`src/rtl/x_lut5_cfg_loader_pkg.sv`:
```
// x_lut5_pkg: shared types and sizes for the run-time reconfigurable LUT5 loader.
//   TABLE_W : truth table width (one bit per 5-bit address)
//   CNT_W   : width of the serial shift bit counter
//   table_t : truth table word
//   state_e : loader FSM states
package x_lut5_pkg;
    localparam int TABLE_W = 32;
    localparam int CNT_W   = 5;

    typedef logic [TABLE_W-1:0] table_t;

    typedef enum logic [1:0] {
        IDLE   = 2'd0,
        SHIFT  = 2'd1,
        COMMIT = 2'd2
    } state_e;
endpackage

```
`src/rtl/x_lut5_cfg_loader_if.sv`:
```
// x_lut5_cfg_loader_if: configuration handshake bundle between an upstream
// controller (master) and the LUT5 loader (slave).
//   CFG_DATA  : new truth table, bit n = output for address n
//   CFG_VALID : CFG_DATA valid, held until CFG_READY
//   CFG_READY : loader can accept a word
//   CFG_BUSY  : shift or commit in progress
//   CFG_DONE  : one-cycle pulse when the new table becomes active
// Optional (X_LUT5_CFG_PARITY_EN):
//   CFG_PAR   : even parity over CFG_DATA
//   CFG_ERR   : one-cycle pulse when a word is rejected for bad parity
interface x_lut5_cfg_loader_if;
    import x_lut5_pkg::*;

    table_t CFG_DATA;
    logic   CFG_VALID;
    logic   CFG_READY;
    logic   CFG_BUSY;
    logic   CFG_DONE;
`ifdef X_LUT5_CFG_PARITY_EN
    logic   CFG_PAR;
    logic   CFG_ERR;

    modport master (output CFG_DATA, CFG_VALID, CFG_PAR,
                    input  CFG_READY, CFG_BUSY, CFG_DONE, CFG_ERR);
    modport slave  (input  CFG_DATA, CFG_VALID, CFG_PAR,
                    output CFG_READY, CFG_BUSY, CFG_DONE, CFG_ERR);
`else
    modport master (output CFG_DATA, CFG_VALID,
                    input  CFG_READY, CFG_BUSY, CFG_DONE);
    modport slave  (input  CFG_DATA, CFG_VALID,
                    output CFG_READY, CFG_BUSY, CFG_DONE);
`endif
endinterface

```
`src/rtl/x_lut5_cfg_loader_shifter.sv`:
```
// x_lut5_cfg_shifter: input holding register, serial shadow table, bit counter
// and cascade output for the LUT5 loader.
//   clk, rst   : clock, synchronous active-high reset
//   load_i     : capture data_i into the holding register, clear counter
//   data_i     : word to capture
//   shift_i    : shift one hold bit (MSB first) into the shadow table
//   shadow_o   : shadow table contents
//   cdo_o      : shadow bit 31 (bit leaving the shadow on the next shift)
//   last_o     : the current shift moves the final bit
// Optional (X_LUT5_CFG_PARITY_EN):
//   par_i      : parity bit captured with the word
//   par_err_o  : captured word and parity bit have odd combined parity
module x_lut5_cfg_shifter
    import x_lut5_pkg::*;
#(
    parameter table_t INIT = '0
) (
    input  logic   clk,
    input  logic   rst,
    input  logic   load_i,
    input  table_t data_i,
    input  logic   shift_i,
`ifdef X_LUT5_CFG_PARITY_EN
    input  logic   par_i,
    output logic   par_err_o,
`endif
    output table_t shadow_o,
    output logic   cdo_o,
    output logic   last_o
);
    table_t           hold_q;
    table_t           shadow_q;
    logic [CNT_W-1:0] cnt_q;
`ifdef X_LUT5_CFG_PARITY_EN
    logic             par_q;
`endif

    always_ff @(posedge clk) begin
        if (rst) begin
            hold_q   <= '0;
            shadow_q <= INIT;
            cnt_q    <= '0;
`ifdef X_LUT5_CFG_PARITY_EN
            par_q    <= 1'b0;
`endif
        end else if (load_i) begin
            hold_q <= data_i;
            cnt_q  <= '0;
`ifdef X_LUT5_CFG_PARITY_EN
            par_q  <= par_i;
`endif
        end else if (shift_i) begin
            // ~cnt_q == 31 - cnt_q: feed hold bits MSB first
            shadow_q <= {shadow_q[TABLE_W-2:0], hold_q[~cnt_q]};
            cnt_q    <= cnt_q + CNT_W'(1);
        end
    end

    assign shadow_o = shadow_q;
    assign cdo_o    = shadow_q[TABLE_W-1];
    assign last_o   = (cnt_q == {CNT_W{1'b1}});
`ifdef X_LUT5_CFG_PARITY_EN
    assign par_err_o = (^hold_q) ^ par_q;
`endif
endmodule

```
`src/rtl/x_lut5_cfg_loader.sv`:
```
// x_lut5_cfg_loader: run-time reconfigurable 5-input LUT. A 32-bit truth table
// arrives over a valid/ready handshake, is shifted serially into a shadow
// table and then committed atomically to the active table driving O.
//   CLK, RST      : clock, synchronous active-high reset
//   cfg (slave)   : configuration handshake (see x_lut5_cfg_loader_if)
//   ADR0..ADR4    : lookup address, ADR4 is the MSB
//   O             : combinational lookup of the active table
//   O_Q           : O registered on CLK
//   CDO           : serial cascade out (shadow bit 31)
// Parameters: INIT (reset table), LOC (placement only, no function).
// Build option: define X_LUT5_CFG_PARITY_EN to add CFG_PAR/CFG_ERR checking;
// a word with bad parity is not committed.
module x_lut5_cfg_loader
    import x_lut5_pkg::*;
#(
    parameter table_t INIT = 32'h00000000,
    parameter         LOC  = "UNPLACED"
) (
    input  logic                  CLK,
    input  logic                  RST,
    x_lut5_cfg_loader_if.slave    cfg,
    input  logic                  ADR0,
    input  logic                  ADR1,
    input  logic                  ADR2,
    input  logic                  ADR3,
    input  logic                  ADR4,
    output logic                  O,
    output logic                  O_Q,
    output logic                  CDO
);
    state_e state_q;
    table_t active_q;
    logic   ready_q, busy_q, done_q, o_q;
    table_t shadow;
    logic   last;
    logic   par_bad;
    logic   load, shift;

    assign load  = (state_q == IDLE) && cfg.CFG_VALID;
    assign shift = (state_q == SHIFT);

    x_lut5_cfg_shifter #(.INIT(INIT)) u_shifter (
        .clk       (CLK),
        .rst       (RST),
        .load_i    (load),
        .data_i    (cfg.CFG_DATA),
        .shift_i   (shift),
`ifdef X_LUT5_CFG_PARITY_EN
        .par_i     (cfg.CFG_PAR),
        .par_err_o (par_bad),
`endif
        .shadow_o  (shadow),
        .cdo_o     (CDO),
        .last_o    (last)
    );

`ifdef X_LUT5_CFG_PARITY_EN
    logic err_q;
    assign cfg.CFG_ERR = err_q;
`else
    assign par_bad = 1'b0;
`endif

    always_ff @(posedge CLK) begin
        if (RST) begin
            state_q  <= IDLE;
            active_q <= INIT;
            ready_q  <= 1'b1;
            busy_q   <= 1'b0;
            done_q   <= 1'b0;
            o_q      <= 1'b0;
`ifdef X_LUT5_CFG_PARITY_EN
            err_q    <= 1'b0;
`endif
        end else begin
            o_q    <= O;
            done_q <= 1'b0;
`ifdef X_LUT5_CFG_PARITY_EN
            err_q  <= 1'b0;
`endif
            case (state_q)
                IDLE: begin
                    if (cfg.CFG_VALID) begin
                        state_q <= SHIFT;
                        ready_q <= 1'b0;
                        busy_q  <= 1'b1;
                    end
                end
                SHIFT: begin
                    if (last) state_q <= COMMIT;
                end
                COMMIT: begin
                    state_q <= IDLE;
                    ready_q <= 1'b1;
                    busy_q  <= 1'b0;
                    // DONE/ERR land on the same edge the table would switch
                    if (par_bad) begin
`ifdef X_LUT5_CFG_PARITY_EN
                        err_q <= 1'b1;
`endif
                    end else begin
                        active_q <= shadow;
                        done_q   <= 1'b1;
                    end
                end
                default: begin
                    state_q <= IDLE;
                    ready_q <= 1'b1;
                    busy_q  <= 1'b0;
                end
            endcase
        end
    end

    // Only the committed table is ever visible on O
    assign O             = active_q[{ADR4, ADR3, ADR2, ADR1, ADR0}];
    assign O_Q           = o_q;
    assign cfg.CFG_READY = ready_q;
    assign cfg.CFG_BUSY  = busy_q;
    assign cfg.CFG_DONE  = done_q;
endmodule

```
`src/flat_wrapper.sv`:
```
// flat-port wrapper written by rule: the top's interface ports become plain ports
module x_lut5_cfg_loader_flat import x_lut5_pkg::*;
#(
    parameter table_t INIT = 32'h00000000,
    parameter         LOC  = "        "
)
  (CLK, RST, ADR0, ADR1, ADR2, ADR3, ADR4, O, O_Q, CDO, cfg_CFG_DATA, cfg_CFG_VALID, cfg_CFG_READY, cfg_CFG_BUSY, cfg_CFG_DONE);
  x_lut5_cfg_loader_if cfg_i ();
  input  logic CLK;
  input  logic RST;
  input  logic ADR0;
  input  logic ADR1;
  input  logic ADR2;
  input  logic ADR3;
  input  logic ADR4;
  output logic O;
  output logic O_Q;
  output logic CDO;
  input wire logic [$bits(cfg_i.CFG_DATA)-1:0] cfg_CFG_DATA;
  input wire logic [$bits(cfg_i.CFG_VALID)-1:0] cfg_CFG_VALID;
  output wire logic [$bits(cfg_i.CFG_READY)-1:0] cfg_CFG_READY;
  output wire logic [$bits(cfg_i.CFG_BUSY)-1:0] cfg_CFG_BUSY;
  output wire logic [$bits(cfg_i.CFG_DONE)-1:0] cfg_CFG_DONE;
  assign cfg_i.CFG_DATA = cfg_CFG_DATA;
  assign cfg_i.CFG_VALID = cfg_CFG_VALID;
  assign cfg_CFG_READY = cfg_i.CFG_READY;
  assign cfg_CFG_BUSY = cfg_i.CFG_BUSY;
  assign cfg_CFG_DONE = cfg_i.CFG_DONE;
  x_lut5_cfg_loader #(.INIT(INIT), .LOC(LOC)) u_core (.CLK(CLK), .RST(RST), .cfg(cfg_i), .ADR0(ADR0), .ADR1(ADR1), .ADR2(ADR2), .ADR3(ADR3), .ADR4(ADR4), .O(O), .O_Q(O_Q), .CDO(CDO));
endmodule
```
`config.mk`:
```
export PLATFORM = asap7
export DESIGN_NAME = x_lut5_cfg_loader_flat
export DESIGN_NICKNAME = d
export VERILOG_FILES = /design/src/rtl/x_lut5_cfg_loader_pkg.sv /design/src/rtl/x_lut5_cfg_loader_if.sv /design/src/rtl/x_lut5_cfg_loader_shifter.sv /design/src/rtl/x_lut5_cfg_loader.sv /design/src/flat_wrapper.sv
export SDC_FILE = /design/constraint.sdc
export NUM_CORES = 1
export LEC_CHECK = 0
export BUFFER_PORTS_ARGS = -buffer_cell BUFx2_ASAP7_75t_R
export CAP_MARGIN = 10
export CORE_AREA = 0.5 0.5 13 22.5
export CORNER = WC
export DETAILED_ROUTE_END_ITERATION = 8
export DIE_AREA = 0 0 13.5 23
export SLEW_MARGIN = 20
export SYNTH_ARGS = -nofsm -noshare
export SYNTH_HDL_FRONTEND = slang
export SYNTH_SLANG_ARGS = --single-unit
```
`constraint.sdc`:
```
# times in ps, capacitances in fF
create_clock -name CLK -period 355 [get_ports CLK]
set_input_delay 17.75 -clock CLK [delete_from_list [all_inputs] [get_ports CLK]]
set_output_delay 17.75 -clock CLK [all_outputs]
set_load 5 [all_outputs]
```
* Word-level counts from Yosys, hierarchy flattened *
Index checks and enable logic that the tools add are counted.

storage, ports and cells
  register bits = 107
  latch bits = 0
  RAM bits = 0
  bits in read-only memories = 0
  input bits = 40
  word-level logic and storage cells = 38
  memories kept = 0

cells by class
  $add $sub $neg = 1
  multipliers = 0
  div/mod/pow operators = 0
  $lt $le $gt $ge = 2
  equality and inequality tests = 5
  shift operators = 0
  mux-type cells = 12
  bitwise logic cells = 3
  reduce and logical (&&, ||, !) cells = 6

operator list
  operator               number
  $lt A5 B6 Y1 const B   2
  $bmux W1 S5            2
  $reduce_and A2 Y1      3
  $add A5 B1 Y5 const B  1
  $eq A5 B5 Y1 const B   1
  $mux W1                5
  $not A5 Y5             1
  $mux W2                2
  $pmux W1 S2            2
  $pmux W2 S2            1
  $eq A2 B1 Y1 const B   1
  $eq A2 B2 Y1 const B   1
  $logic_not A2 Y1       1
  $ne A2 B1 Y1 const B   1
  $ne A2 B2 Y1 const B   1
  $not A1 Y1             2
  $reduce_or A2 Y1       1
  $logic_and A1 B1 Y1    1

* Depth between registers and ports, before layout *
Gate-level depths: netlist of the first run.

  word-level depth = 4
  mapped depth = 6
  depth with buffers taken out = 5

* Modules after synthesis *
From an unflattened synthesis of the first run, not the netlist that was laid out.

unflattened totals
  cell total of the unflattened synthesis = 637
  area total of the unflattened synthesis = 77.026 um2

by module, submodules not included
  module              times used  cells an instance  area an instance (um2)  sequential area each (um2)
  x_lut5_cfg_shifter  1           399                48.697                  20.120
  x_lut5_cfg_loader   1           238                28.329                  11.081

* Least setup slack after synthesis of the first run *
OpenSTA, ideal clock, no wires.

  path kind = register to register
  from = reg u_core.state_q[0]
  to = reg u_core.u_shifter.cnt_q[3]
  library setup time = 29.5 ps
  arrival time = 344.4 ps
  data required time = 325.5 ps
  path slack = -18.9 ps
  cell stages (with the launch flop) = 6
  clock period less this slack = 373.9 ps
  cells stage by stage = DFFHQNx1 > AND2x2 > NAND2x1 > BUFx2 > AND2x2 > AND3x1

between the ends
  cells in the longest elaborated chain, start to end = 3

ends and longest elaborated chain
  item                        line                             text
  start: declaration          x_lut5_cfg_loader.sv:31          state_e state_q;
  start signal: assignment    x_lut5_cfg_loader.sv:66          state_q <= IDLE;
  start signal: assignment    x_lut5_cfg_loader.sv:84          state_q <= SHIFT;
  start signal: assignment    x_lut5_cfg_loader.sv:90          if (last) state_q <= COMMIT;
  $logic_not A2 Y1            x_lut5_cfg_loader.sv:39          assign load = (state_q == IDLE) && cfg.CFG_VALID;
  $logic_and A1 B1 Y1         x_lut5_cfg_loader.sv:39
  $reduce_or A2 Y1 (no line)  --
  end signal: assignment      x_lut5_cfg_loader_shifter.sv:55  cnt_q <= cnt_q + CNT_W'(1);
  end: declaration            x_lut5_cfg_loader_shifter.sv:33  logic [CNT_W-1:0] cnt_q;

Parallel ways exist; a longest one is shown, timed or not.
A chain may end at the register's enable or synchronous reset.

* Worst setup path after layout of the first run *
  from = reg u_core.active_q[3]
  to = out O

between the ends
  cells in the longest elaborated chain, start to end = 2

ends and longest elaborated chain
  item                           line                      text
  start: declaration             x_lut5_cfg_loader.sv:32   table_t active_q;
  start signal: assignment       x_lut5_cfg_loader.sv:102  active_q <= shadow;
  $bmux W1 S5                    x_lut5_cfg_loader.sv:116  assign O = active_q[{ADR4, ADR3, ADR2, ADR1, ADR0}];
  $mux W1 (not written as such)  x_lut5_cfg_loader.sv:116
  end: declaration               flat_wrapper.sv:16        output logic O;

Every way passes these cells. The select of a mux whose other input is x is not followed.

==> PnR_summary.wiki, run 1 <==
{| class="wikitable"
! Metric !! Value
|-
| Outcome || finished, violations left
|-
| Violations in the final reports || negative setup slack
|-
| Number of iterations in the first detailed-routing pass || 4
|-
| R2r worst-path depth || 6
|-
| Io pins || 46
|-
| Total Routing Usage GR || 5.738%
|-
| Cell count along the critical path || 6
|-
| Tot Pwr || 631.1 µW
|-
| PortBufs || 45
|-
| Core Area || 271.6 µm²
|-
| First element of the critical path || u_core.active_q[3]
|-
| Antenna Violating Nets Remaining || 0
|-
| Vias/cell || 6.224
|-
| Critical Path Sink Type || output pin
|-
| Slew Viols, Final || 0
|-
| Slowest stage cell, crit path || DFFHQNx1_ASAP7_75t_R
|-
| Average wire per standard cell || 1.751 µm
|-
| CTS H-tree depth || 3
|-
| R2r endpoint || u_core.u_shifter.shadow_o[0]
|-
| Final setup violation count || 2
|-
| Unrepaired setup endpoints after global routing || true
|-
| Number of endpoints with negative hold slack in the final report || 0
|-
| R2R Path Start || u_core.u_shifter.cnt_q[0]
|-
| Post-route DRC violation count || 0
|-
| Fmax achieved || 2217 MHz
|-
| Post-detailed-routing wire length || 1420 µm
|-
| Clock tree from TritonCTS || done
|-
| TritonCTS Buffers || 9
|-
| Worst Tran Pin Value || 111.9 ps
|-
| Worst path arrival time || 433 ps
|-
| Clock period minus final worst setup slack || 451.0 ps
|-
| Family with the most delay on the worst path || compound AO/OA/AOI/OAI gates
|-
| Synthesized cell area || 77.33 µm²
|-
| Area growth syn-to-layout || 10.37%
|-
| CTS max path bufs || 2
|-
| Synth warn || 1
|-
| Most used cell along the critical path || OR3x1_ASAP7_75t_R
|-
| Static leakage || 1.056 µW
|-
| Worst-case clock skew || 5.365 ps
|-
| Effective utilization at floorplan || 28.47%
|-
| Worst supply voltage drop on vdd || 1983 µV
|-
| Detailed-route via count || 5048
|-
| Largest incremental delay on the critical path || 90 ps
|-
| Element type at the critical path start || register
|-
| Mean post-synth cell area || 0.1201 µm²
|-
| Clock Root Buffer || BUFx8_ASAP7_75t_R
|-
| Net count reported at finish || 684
|-
| Cell total after placement || 755
|-
| Cell row count || 81
|-
| Count of clock tree sinks || 107
|-
| Start-to-end type of the worst setup path || reg2out
|-
| Overall die height || 23 µm
|-
| Total grt overflow || 0
|-
| Fraction of final layout cells sized beyond drive strength 1 || 44.99%
|-
| FF+latch count, synth || 107
|-
| Filler Cells Inserted || 1296
|-
| Clock input transition at the sequential cells of the worst setup and hold paths || 31 ps
|-
| Critical Path, Cell by Cell || NAND2x1, OA211x2, OR3x1, AO33x2, OR3x1, BUFx3
|-
| Post-Synthesis Net Count || 684
|-
| Pwr dens || 7394 nW/µm²
|-
| Diode count || 0
|-
| Drt first-iter violations || 149
|-
| Gate Count Post-Synth || 644
|-
| Die X || 13.50 µm
|-
| Clock latency reported for the late side of the worst-skew pair || 82 ps
|-
| Final standard cell count with taps included and fillers excluded || 811
|-
| Post-route setup slack || -96.03 ps
|-
| Total of max-cap violations || 0
|-
| Most used cells in the layout excluding fill and tap cells || OA211x2_ASAP7_75t_R (124), BUFx2_ASAP7_75t_R (110), DFFHQNx1_ASAP7_75t_R (106)
|-
| End point of the critical path || O
|-
| Number of buffers and inverters on the critical path || 1
|-
| Max_slew headroom || 65.03%
|-
| RePlAce Congestion || 0.5304
|-
| Detailed placer's ending HPWL || 978.7 µm
|-
| Vias in the first global route || 4709
|-
| Register-to-register path setup slack || -13 ps
|-
| Most common library cell in the layout ignoring fill and taps || OA211x2_ASAP7_75t_R
|-
| Maximum number of pins on one net before global-route repair || 39
|-
| Count of unique library cells instantiated by Yosys || 23
|-
| Critical hold path startpoint || RST
|-
| Class of the most critical hold timing path || in2reg
|-
| Critical-path maximum fanout || 2
|-
| Required time of the critical path || 337 ps
|-
| Sequential fraction of the synthesis area || 40.35%
|-
| Area of the die || 310.5 µm²
|-
| Final clock period utilization by the worst path || 127.1%
|-
| Wire length of the first global-routing pass || 2269 µm
|}
[synth_stat cells]
| master | instances | share of area, % |
|---|---|---|
| AND2x2_ASAP7_75t_R | 12 | 1.4 |
| AND3x1_ASAP7_75t_R | 5 | 0.57 |
| AND4x1_ASAP7_75t_R | 2 | 0.26 |
| OR3x1_ASAP7_75t_R | 42 | 4.8 |
| BUFx12f_ASAP7_75t_R | 1 | 0.34 |
| XNOR2x2_ASAP7_75t_R | 2 | 0.41 |
| NAND2x1_ASAP7_75t_R | 67 | 7.6 |
| AOI21x1_ASAP7_75t_R | 1 | 0.15 |
| BUFx2_ASAP7_75t_R | 137 | 13 |
| OR2x2_ASAP7_75t_R | 1 | 0.11 |
| OA31x2_ASAP7_75t_R | 1 | 0.28 |
| INVx1_ASAP7_75t_R | 79 | 4.5 |
| AO21x1_ASAP7_75t_R | 41 | 4.6 |
| OR5x1_ASAP7_75t_R | 2 | 0.30 |
| NOR2x1_ASAP7_75t_R | 8 | 0.90 |
| OA211x2_ASAP7_75t_R | 124 | 19 |
| DFFHQNx1_ASAP7_75t_R | 107 | 40 |
| AO222x2_ASAP7_75t_R | 1 | 0.23 |
| AO33x2_ASAP7_75t_R | 1 | 0.19 |
| OR4x1_ASAP7_75t_R | 5 | 0.66 |
| AO31x2_ASAP7_75t_R | 1 | 0.30 |
| BUFx3_ASAP7_75t_R | 3 | 0.34 |
| AOI22x1_ASAP7_75t_R | 1 | 0.19 |
[area by class of cell]
type                            count  area [µm²]  share of cell area, %
Multi-Input combinational cell    317       32.22                  37.75
Sequential cell                   107       31.22                  36.57
Timing Repair Buffer              130       10.50                  12.30
Tap cell                          162       4.724                  5.535
Inverter                           79       3.499                  4.100
Clock buffer                       11       2.449                  2.870
Clock inverter                      5      0.7436                 0.8712
[logic make-up (layout without fill, tap and decap cells)]
kind of cell,Yosys count,in the layout,synth area share (%)
AOI/OAI and AO/OA,171,171,24.68
DFF,107,107,40.35
xor gates and xnor gates,2,2,0.4148
and+or+nand+nor,144,144,16.50
buffers and inverters,220,225,18.06
[metrics by stage]
| stage | hold WS, ps | setup slack, ps | TNS [ps] | utilization [%] | cell area (µm²) |
|---|---|---|---|---|---|
| final | 7.001 | -96.03 | -108.9 | 31.42 | 85.35 |
| after global routing | 1.987 | -109.7 | -132.8 | 31.42 | 85.35 |
| after CTS | 2.456 | -98.95 | -113.9 | 31.33 | 85.09 |
| after detailed placement | 50.82 | -33.60 | -57.75 | 29.08 | 78.99 |
| after global placement | 51.13 | -33.23 | -52.72 | 29.08 | 78.99 |
| after floorplan | 9.072 | -6.996 | -99.23 | - | 77.51 |
[per-layer routing]
metal	wire, µm	up-vias	track usage [%]
M1	-	2086	-
M2	548	2786	11.80
M3	778	149	12.60
M4	58	27	1.454
M5	35	0	1.886
M6	0	0	0
M7	0	-	0
[worst register-to-register path, stage delays in order, from the launching register on]
cell                  delay, ps
DFFHQNx1_ASAP7_75t_R         83
BUFx6f_ASAP7_75t_R           43
AND2x4_ASAP7_75t_R           42
OA211x2_ASAP7_75t_R          52
AO21x1_ASAP7_75t_R           35
OR5x1_ASAP7_75t_R            79
AO31x2_ASAP7_75t_R           32
[sequential cells by signal, summed over array words and instances (netlist names)]
register	cells
u_core.O_Q	1
u_core.active_q	32
u_core.cfg.CFG_BUSY	1
u_core.cfg.CFG_DONE	1
u_core.cfg.CFG_READY	1
u_core.state_q	2
u_core.u_shifter.cnt_q	5
u_core.u_shifter.hold_q	32
u_core.u_shifter.shadow_o	32
[how the worst min path moves through the flow]
stage | end | slack (ps) | cells after the start
after floorplan | u_core.state_q[0] | 9 | 1
after global placement | u_core.state_q[0] | 51 | 2
after detailed placement | u_core.state_q[0] | 51 | 2
after CTS | u_core.state_q[0] | 2 | 4
after global routing | u_core.u_shifter.hold_q[8] | 2 | 3
final | u_core.state_q[0] | 7 | 4
[power breakdown]
group / switching, µW / internal (µW) / leakage (µW)
combinational: 43.9 / 51.8 / 0.708
sequential: 6.18 / 301 / 0.287
clock: 107 / 120 / 0.0598
[timing repair]
item | in CTS | in global routing
setup endpoints to repair | 3 | 16
endpoints found under the hold margin | 35 | 0
pin swaps | 10 | 5
hold buffers | 34 | 0
gates cloned | 0 | 0
resized for setup | 3 | 2
setup buffers | 3 | 3
(Power assumes the default switching activity.)
==> inputs of run 2 (changes only) <==
--- a/config.mk
+++ b/config.mk
@@ -9,6 +9,7 @@
 export CAP_MARGIN = 10
-export CORE_AREA = 0.5 0.5 13 22.5
+export CORE_AREA = 1 1 13.5 23
 export CORNER = WC
 export DETAILED_ROUTE_END_ITERATION = 8
-export DIE_AREA = 0 0 13.5 23
+export DIE_AREA = 0 0 14.5 24
+export MAX_ROUTING_LAYER = M5
 export SLEW_MARGIN = 20
==> constraint.sdc (replaced) <==
# times in ps, capacitances in fF
create_clock -name CLK -period 355 [get_ports CLK]
set_input_delay 35.5 -clock CLK [delete_from_list [all_inputs] [get_ports CLK]]
set_output_delay 35.5 -clock CLK [all_outputs]
set_load 5 [all_outputs]
==> run 2 against run 1 <==
Effect of this change: the run still ends with negative setup slack unresolved; clock skew decreased by 0.11 ps; core utilization up 0.062 points; worst setup slack worse by 18 ps; cell area rose by 0.63%; routed wire length is 1.5% higher; sequential power is essentially flat; cell count is 0.99% higher; hold slack got worse by 1.5 ps; combinational power rose by 0.9%; critical endpoint unchanged; highest routed layer unchanged.
==> PnR_summary.wiki, run 2 (same netlist as run 1, synthesis figures left out) <==
{| class="wikitable"
! Metric !! Value
|-
| Outcome || finished, violations left
|-
| Violations in the final reports || negative setup slack
|-
| Number of endpoints with negative hold slack in the final report || 0 (unchanged)
|-
| Overall die height || 24 µm (+4.3%)
|-
| Maximum number of pins on one net before global-route repair || 48 (+23%)
|-
| Post-route cell area || 85.89 µm² (+0.63%)
|-
| Min-Delay Path Depth || 2 (-2)
|-
| Total of max-cap violations || 0 (unchanged)
|-
| Number of buffers and inverters on the critical path || 1 (unchanged)
|-
| Clock period minus final worst setup slack || 468.7 ps (+17.69 ps)
|-
| Total negative slack for setup checks || -123.1 ps (-14.21 ps)
|-
| Post-detailed-placement cell area || 79.77 µm² (+0.98%)
|-
| Total grt overflow || 0 (unchanged)
|-
| Detailed placer's ending HPWL || 1008 µm (+3.0%)
|-
| Worst Tran Pin Value || 108.7 ps (-3.214 ps)
|-
| Cell row count || 81 (unchanged)
|-
| R2r worst-path depth || 5 (-1)
|-
| Vias in the first global route || 4627 (-1.7%)
|-
| Antenna Violating Nets Remaining || 0 (unchanged)
|-
| PortBufs || 45 (unchanged)
|-
| Worst hold endpoint || u_core.u_shifter.hold_q[3]
|-
| CTS H-tree depth || 3 (unchanged)
|-
| Area growth syn-to-layout || 11.07%
|-
| CTS max path bufs || 2 (unchanged)
|-
| Slowest stage cell, crit path || DFFHQNx1_ASAP7_75t_R
|-
| Critical hold path startpoint || cfg_CFG_DATA[3]
|-
| Most used cells in the layout excluding fill and tap cells || OA211x2_ASAP7_75t_R (124), BUFx2_ASAP7_75t_R (118), DFFHQNx1_ASAP7_75t_R (106)
|-
| Diode count || 0 (unchanged)
|-
| Count of clock tree sinks || 107 (unchanged)
|-
| Fraction of final layout cells sized beyond drive strength 1 || 46.12% (+1.1 points)
|-
| Max_slew headroom || 66.03% (+1.0 points)
|-
| Critical-path maximum fanout || 2 (unchanged)
|-
| Die X || 14.50 µm (+7.4%)
|-
| Static leakage || 1.080 µW (+2.3%)
|-
| Critical Path Sink Type || output pin
|-
| Total Routing Usage GR || 6.755% (+1.0 points)
|-
| Family with the most delay on the worst path || compound AO/OA/AOI/OAI gates
|-
| Required time of the critical path || 320 ps (-18 ps)
|-
| Tot Pwr || 609.8 µW (-3.4%)
|-
| R2r endpoint || u_core.u_shifter.shadow_o[0]
|-
| Element type at the critical path start || register
|-
| Io pins || 46 (unchanged)
|-
| Worst path arrival time || 433 ps (about the same)
|-
| Clock input transition at the sequential cells of the worst setup and hold paths || 30 ps (about the same)
|-
| Class of the most critical hold timing path || in2reg
|-
| Number of iterations in the first detailed-routing pass || 4 (unchanged)
|-
| R2R Path Start || u_core.u_shifter.cnt_q[2]
|-
| Pwr dens || 7099 nW/µm² (-4.0%)
|-
| Drt first-iter violations || 161 (+8.1%)
|-
| Post-route setup slack || -113.7 ps (-17.69 ps)
|-
| Final clock period utilization by the worst path || 132.0% (+5.0 points)
|-
| Largest incremental delay on the critical path || 86 ps (-3 ps)
|-
| Worst-case clock skew || 5.257 ps (-0.1087 ps)
|-
| Detailed-route via count || 4960 (-1.7%)
|-
| Vias/cell || 6.056 (-2.7%)
|-
| Start-to-end type of the worst setup path || reg2out
|-
| Effective utilization at floorplan || 28.35% (-0.12 points)
|-
| Net count reported at finish || 692 (+1.2%)
|-
| Average wire per standard cell || 1.761 µm (+0.56%)
|-
| TritonCTS Buffers || 9 (unchanged)
|-
| Register-to-register path setup slack || -9 ps (+3 ps)
|-
| Core Area || 272.8 µm² (+0.43%)
|-
| Worst supply voltage drop on vdd || 2377 µV (+20%)
|-
| Critical Path, Cell by Cell || NAND2x1, OA211x2, OR3x1, AO33x2, OR3x2, BUFx6f
|-
| Post-route DRC violation count || 0 (unchanged)
|-
| Final setup violation count || 2 (unchanged)
|-
| RePlAce Congestion || 0.5889 (+11%)
|-
| Post-detailed-routing wire length || 1442 µm (+1.5%)
|-
| Clock latency reported for the late side of the worst-skew pair || 80 ps (-2 ps)
|-
| Fmax achieved || 2133 MHz (-3.8%)
|-
| Clock tree from TritonCTS || done
|-
| Unrepaired setup endpoints after global routing || true
|-
| Slew Viols, Final || 0 (unchanged)
|-
| Clock Root Buffer || BUFx8_ASAP7_75t_R
|-
| Wire length of the first global-routing pass || 2287 µm (+0.79%)
|-
| Area of the die || 348.0 µm² (+12%)
|-
| Most common library cell in the layout ignoring fill and taps || OA211x2_ASAP7_75t_R
|}
-- run 2: cell types whose count changed in the layout (fill, tap and decap cells not counted), moves of 2 or more --
cell and change:
BUFx5_ASAP7_75t_R -2, INVx5_ASAP7_75t_R -2, BUFx2_ASAP7_75t_R +8, BUFx24_ASAP7_75t_R -2, BUFx6f_ASAP7_75t_R +6, BUFx3_ASAP7_75t_R -6
BUFx10_ASAP7_75t_R +5
-- run 2: power breakdown --
group / internal (µW) / switching [µW]
registers: 301 / 6.40
logic: 52.8 / 43.8
clock network: 108 / 96.5
total: 462 / 147
-- run 2: stage by stage --
stage,setup WS (ps),instances,hold slack (ps),util [%]
after floorplan,-6.996,644,26.82,-
after global placement,-78.30,766,64.85,29.24
after detailed placement,-79.67,766,65.25,29.24
after CTS,-118.4,814,0.1303,31.30
after global routing,-130.8,819,0.2910,31.48
final,-113.7,819,5.522,31.48
-- run 2: layer usage --
| layer | up-vias | part of all wire [%] | track usage (%) | wire (µm) |
|---|---|---|---|---|
| M4 | 24 | 4.7 | 1.584 | 68 |
| M2 | 2683 | 38 | 10.23 | 546 |
| M7 | - | 0 | - | 0 |
| M6 | 0 | 0 | - | 0 |
| M5 | 0 | 2.3 | 1.717 | 33 |
| M3 | 151 | 55 | 11.48 | 794 |
| M1 | 2102 | - | - | - |
-- run 2: worst max-delay path by stage --
stage	from	end	slack (ps)	cells after the start
floorplan	u_core.state_q[0]	u_core.u_shifter.hold_q[31]	-7	6
global placement	ADR1	O	-78	8
detailed placement	ADR1	O	-80	8
CTS	u_core.active_q[3]	O	-118	6
global route	u_core.active_q[7]	O	-131	6
finish	u_core.active_q[15]	O	-114	6
-- run 2: area by class of cell --
| type | count | area, µm² |
|---|---|---|
| fillers | 1248 | 186.9 |
| multi-input cells | 317 | 32.24 |
| flip-flops and latches | 107 | 31.22 |
| repair buffers | 138 | 11.52 |
| well taps | 162 | 4.724 |
| inverters | 79 | 3.514 |
| clock buffers | 13 | 2.391 |
| clock inverters | 3 | 0.2916 |
-- run 2: what timing repair did --
action | 4_1_cts | 5_1_grt
setup buffers | 3 | 1
pin swaps | 9 | 2
hold buffers | 28 | 4
resized for setup | 13 | 4
endpoints found under the hold margin | 28 | 4
setup endpoints to repair | 2 | 23
cloned | 1 | 0
==> inputs of run 3 (changes only) <==
BUFFER_PORTS_ARGS = -buffer_cell BUFx4_ASAP7_75t_R   (was -buffer_cell BUFx2_ASAP7_75t_R)
==> run 3 against run 2 <==
Effect of this change: die area unchanged; sequential power is essentially flat; register-to-register slack worse by 7 ps; cell area down 1.7%; the run still ends with negative setup slack unresolved; total power shrank 3.6%; combinational power shrank 1%; non-clock buffer count fell by 32; clock skew decreased by 0.33 ps; clock power is 10% lower; via count down 3.1%; largest power group unchanged; routed wire length is 3.1% lower; global-route usage down 0.19 points.
==> PnR_summary.wiki, run 3 (same netlist as run 1, synthesis figures left out) <==
{| class="wikitable"
! Metric !! Value
|-
| Number of buffers and inverters on the critical path || 1 (unchanged)
|-
| Clock tree from TritonCTS || done
|-
| Critical Path Sink Type || output pin
|-
| R2r worst-path depth || 6 (+1)
|-
| Cell total after placement || 767 (+0.13%)
|-
| TritonCTS Buffers || 9 (unchanged)
|-
| Fraction of final layout cells sized beyond drive strength 1 || 42.95% (-3.2 points)
|-
| Family with the most delay on the worst path || compound AO/OA/AOI/OAI gates
|-
| Final clock period utilization by the worst path || 131.4% (-0.59 points)
|-
| Die X || 14.50 µm (unchanged)
|-
| Register-to-register path setup slack || -16 ps (-7 ps)
|-
| Multi-input combinational cell area || 32.24 µm² (unchanged)
|-
| R2R Path Start || u_core.u_shifter.cnt_q[0]
|-
| Final setup violation count || 2 (unchanged)
|-
| Diode count || 0 (unchanged)
|-
| Tot Pwr || 587.9 µW (-3.6%)
|-
| Vias/cell || 6.112 (+0.92%)
|-
| Total negative slack for setup checks || -127.8 ps (-4.774 ps)
|-
| Violations in the final reports || negative setup slack
|-
| Min-Delay Path Depth || 2 (unchanged)
|-
| Cell row count || 81 (unchanged)
|-
| Most used cells in the layout excluding fill and tap cells || OA211x2_ASAP7_75t_R (124), DFFHQNx1_ASAP7_75t_R (106), INVx1_ASAP7_75t_R (77)
|-
| Largest incremental delay on the critical path || 88 ps (+2 ps)
|-
| M3 usage in global routing || 11.03% (-0.46 points)
|-
| Post-route DRC violation count || 0 (unchanged)
|-
| Critical Path, Cell by Cell || NAND2x1, OA211x2, OR3x1, AO33x2, OR3x2, BUFx6f
|-
| Vias in the first global route || 4525 (-2.2%)
|-
| Final standard cell count with taps included and fillers excluded || 786 (-4.0%)
|-
| Worst setup timing slack at the placement stage || -63.71 ps (+15.96 ps)
|-
| Area of the die || 348.0 µm² (unchanged)
|-
| Io pins || 46 (unchanged)
|-
| Most common library cell in the layout ignoring fill and taps || OA211x2_ASAP7_75t_R
|-
| Overall die height || 24 µm (unchanged)
|-
| Required time of the critical path || 320 ps (about the same)
|-
| Area growth syn-to-layout || 9.201%
|-
| Slowest stage cell, crit path || DFFHQNx1_ASAP7_75t_R
|-
| Worst supply voltage drop on vdd || 2190 µV (-7.9%)
|-
| Start-to-end type of the worst setup path || reg2out
|-
| Fmax achieved || 2143 MHz (+0.45%)
|-
| Element type at the critical path start || register
|-
| R2r endpoint || u_core.u_shifter.shadow_o[0]
|-
| Core Area || 272.8 µm² (unchanged)
|-
| Outcome || finished, violations left
|-
| Total grt overflow || 0 (unchanged)
|-
| Drt first-iter violations || 158 (-1.9%)
|-
| Clock period minus final worst setup slack || 466.6 ps (-2.094 ps)
|-
| Worst-case clock skew || 4.923 ps (-0.3332 ps)
|-
| Post-detailed-routing wire length || 1397 µm (-3.1%)
|-
| Clock input transition at the sequential cells of the worst setup and hold paths || 29 ps (about the same)
|-
| Number of endpoints with negative hold slack in the final report || 0 (unchanged)
|-
| PortBufs || 45 (unchanged)
|-
| Post-route setup slack || -111.6 ps (+2.094 ps)
|-
| Class of the most critical hold timing path || in2reg
|-
| Worst hold endpoint || u_core.u_shifter.hold_q[8]
|-
| Unrepaired setup endpoints after global routing || true
|-
| Number of iterations in the first detailed-routing pass || 4 (unchanged)
|-
| Clock Root Buffer || BUFx8_ASAP7_75t_R
|-
| Filler Cells Inserted || 1259 (+0.88%)
|-
| M4 wirelength from detailed routing || 68 µm (unchanged)
|-
| Clock latency reported for the late side of the worst-skew pair || 80 ps (about the same)
|-
| Average wire per standard cell || 1.777 µm (+0.95%)
|-
| RePlAce Congestion || 0.5997 (+1.8%)
|-
| Reg area || 31.22 µm² (unchanged)
|-
| CTS H-tree depth || 3 (unchanged)
|-
| Pwr dens || 6962 nW/µm² (-1.9%)
|-
| Detailed placer's ending HPWL || 997.6 µm (-1.0%)
|-
| CTS max path bufs || 2 (unchanged)
|-
| Critical-path maximum fanout || 2 (unchanged)
|-
| Maximum number of pins on one net before global-route repair || 48 (unchanged)
|-
| Static leakage || 1.064 µW (-1.5%)
|-
| Effective utilization at floorplan || 28.35% (unchanged)
|-
| Global Route M4 Usage || 1.435% (-0.15 points)
|-
| Worst path arrival time || 431 ps (-2 ps)
|-
| Worst Tran Pin Value || 106.4 ps (-2.270 ps)
|-
| Antenna Violating Nets Remaining || 0 (unchanged)
|-
| Wire length of the first global-routing pass || 2225 µm (-2.7%)
|-
| Slew Viols, Final || 0 (unchanged)
|-
| Net count reported at finish || 660 (-4.6%)
|-
| Critical hold path startpoint || cfg_CFG_DATA[8]
|-
| M2 capacity usage during global routing || 10.09% (-0.14 points)
|-
| Max_slew headroom || 66.74% (+0.71 points)
|-
| Total of max-cap violations || 0 (unchanged)
|-
| Most heavily used metal layer in global routing || M3
|-
| Total Routing Usage GR || 6.562% (-0.19 points)
|-
| Count of clock tree sinks || 107 (unchanged)
|-
| M3 routed WL || 770 µm (-3.0%)
|-
| Post-route cell area || 84.45 µm² (-1.7%)
|-
| Total routed wire length on the M2 layer || 522 µm (-4.4%)
|-
| Post-detailed-placement cell area || 81.40 µm² (+2.0%)
|-
| Detailed-route via count || 4804 (-3.1%)
|}
[run 3: layout make-up]
type,instances,area share (%)
multi-input combinational,317,38.17
sequential,107,36.96
timing repair buffer,106,12.14
tap,162,5.594
inverter,79,4.144
clock buffer,13,2.521
clock inverter,2,0.4662
[run 3: stage by stage]
step           hold slack [ps]  utilization, %
2_1_floorplan            26.82               -
3_3_place_gp             68.60           29.84
3_5_place_dp             68.31           29.84
4_1_cts                  9.492           30.88
5_1_grt                  6.719           30.96
6_report                 13.57           30.96
[run 3: routing by layer]
metal / up-vias / share of wire [%]
M4: 24 / 4.9
M7: - / 0
M2: 2595 / 37
M1: 2037 / -
M6: 0 / 0
M5: 0 / 2.5
M3: 148 / 55
[run 3: worst max-delay path by stage]
stage,cells past startpoint,slack (ps),to,startpoint
after floorplan,6,-7,u_core.u_shifter.hold_q[31],u_core.state_q[0]
after global placement,8,-61,O,ADR1
after detailed placement,8,-64,O,ADR1
after CTS,6,-118,O,u_core.active_q[7]
after global routing,6,-124,O,u_core.active_q[11]
final,6,-112,O,u_core.active_q[6]
[run 3: repair_timing]
item	4_1_cts	5_1_grt
pin swaps	3	3
setup buffers	1	1
hold buffers	2	0
gates resized for setup	3	2
hold endpoints to repair	2	0
setup endpoints to repair	3	3
[run 3: power breakdown]
part	switching [µW]	total [µW]	internal [µW]
Clock	92.7	184	91.4
Sequential	6.25	308	301
Combinational	42.7	96.3	52.9
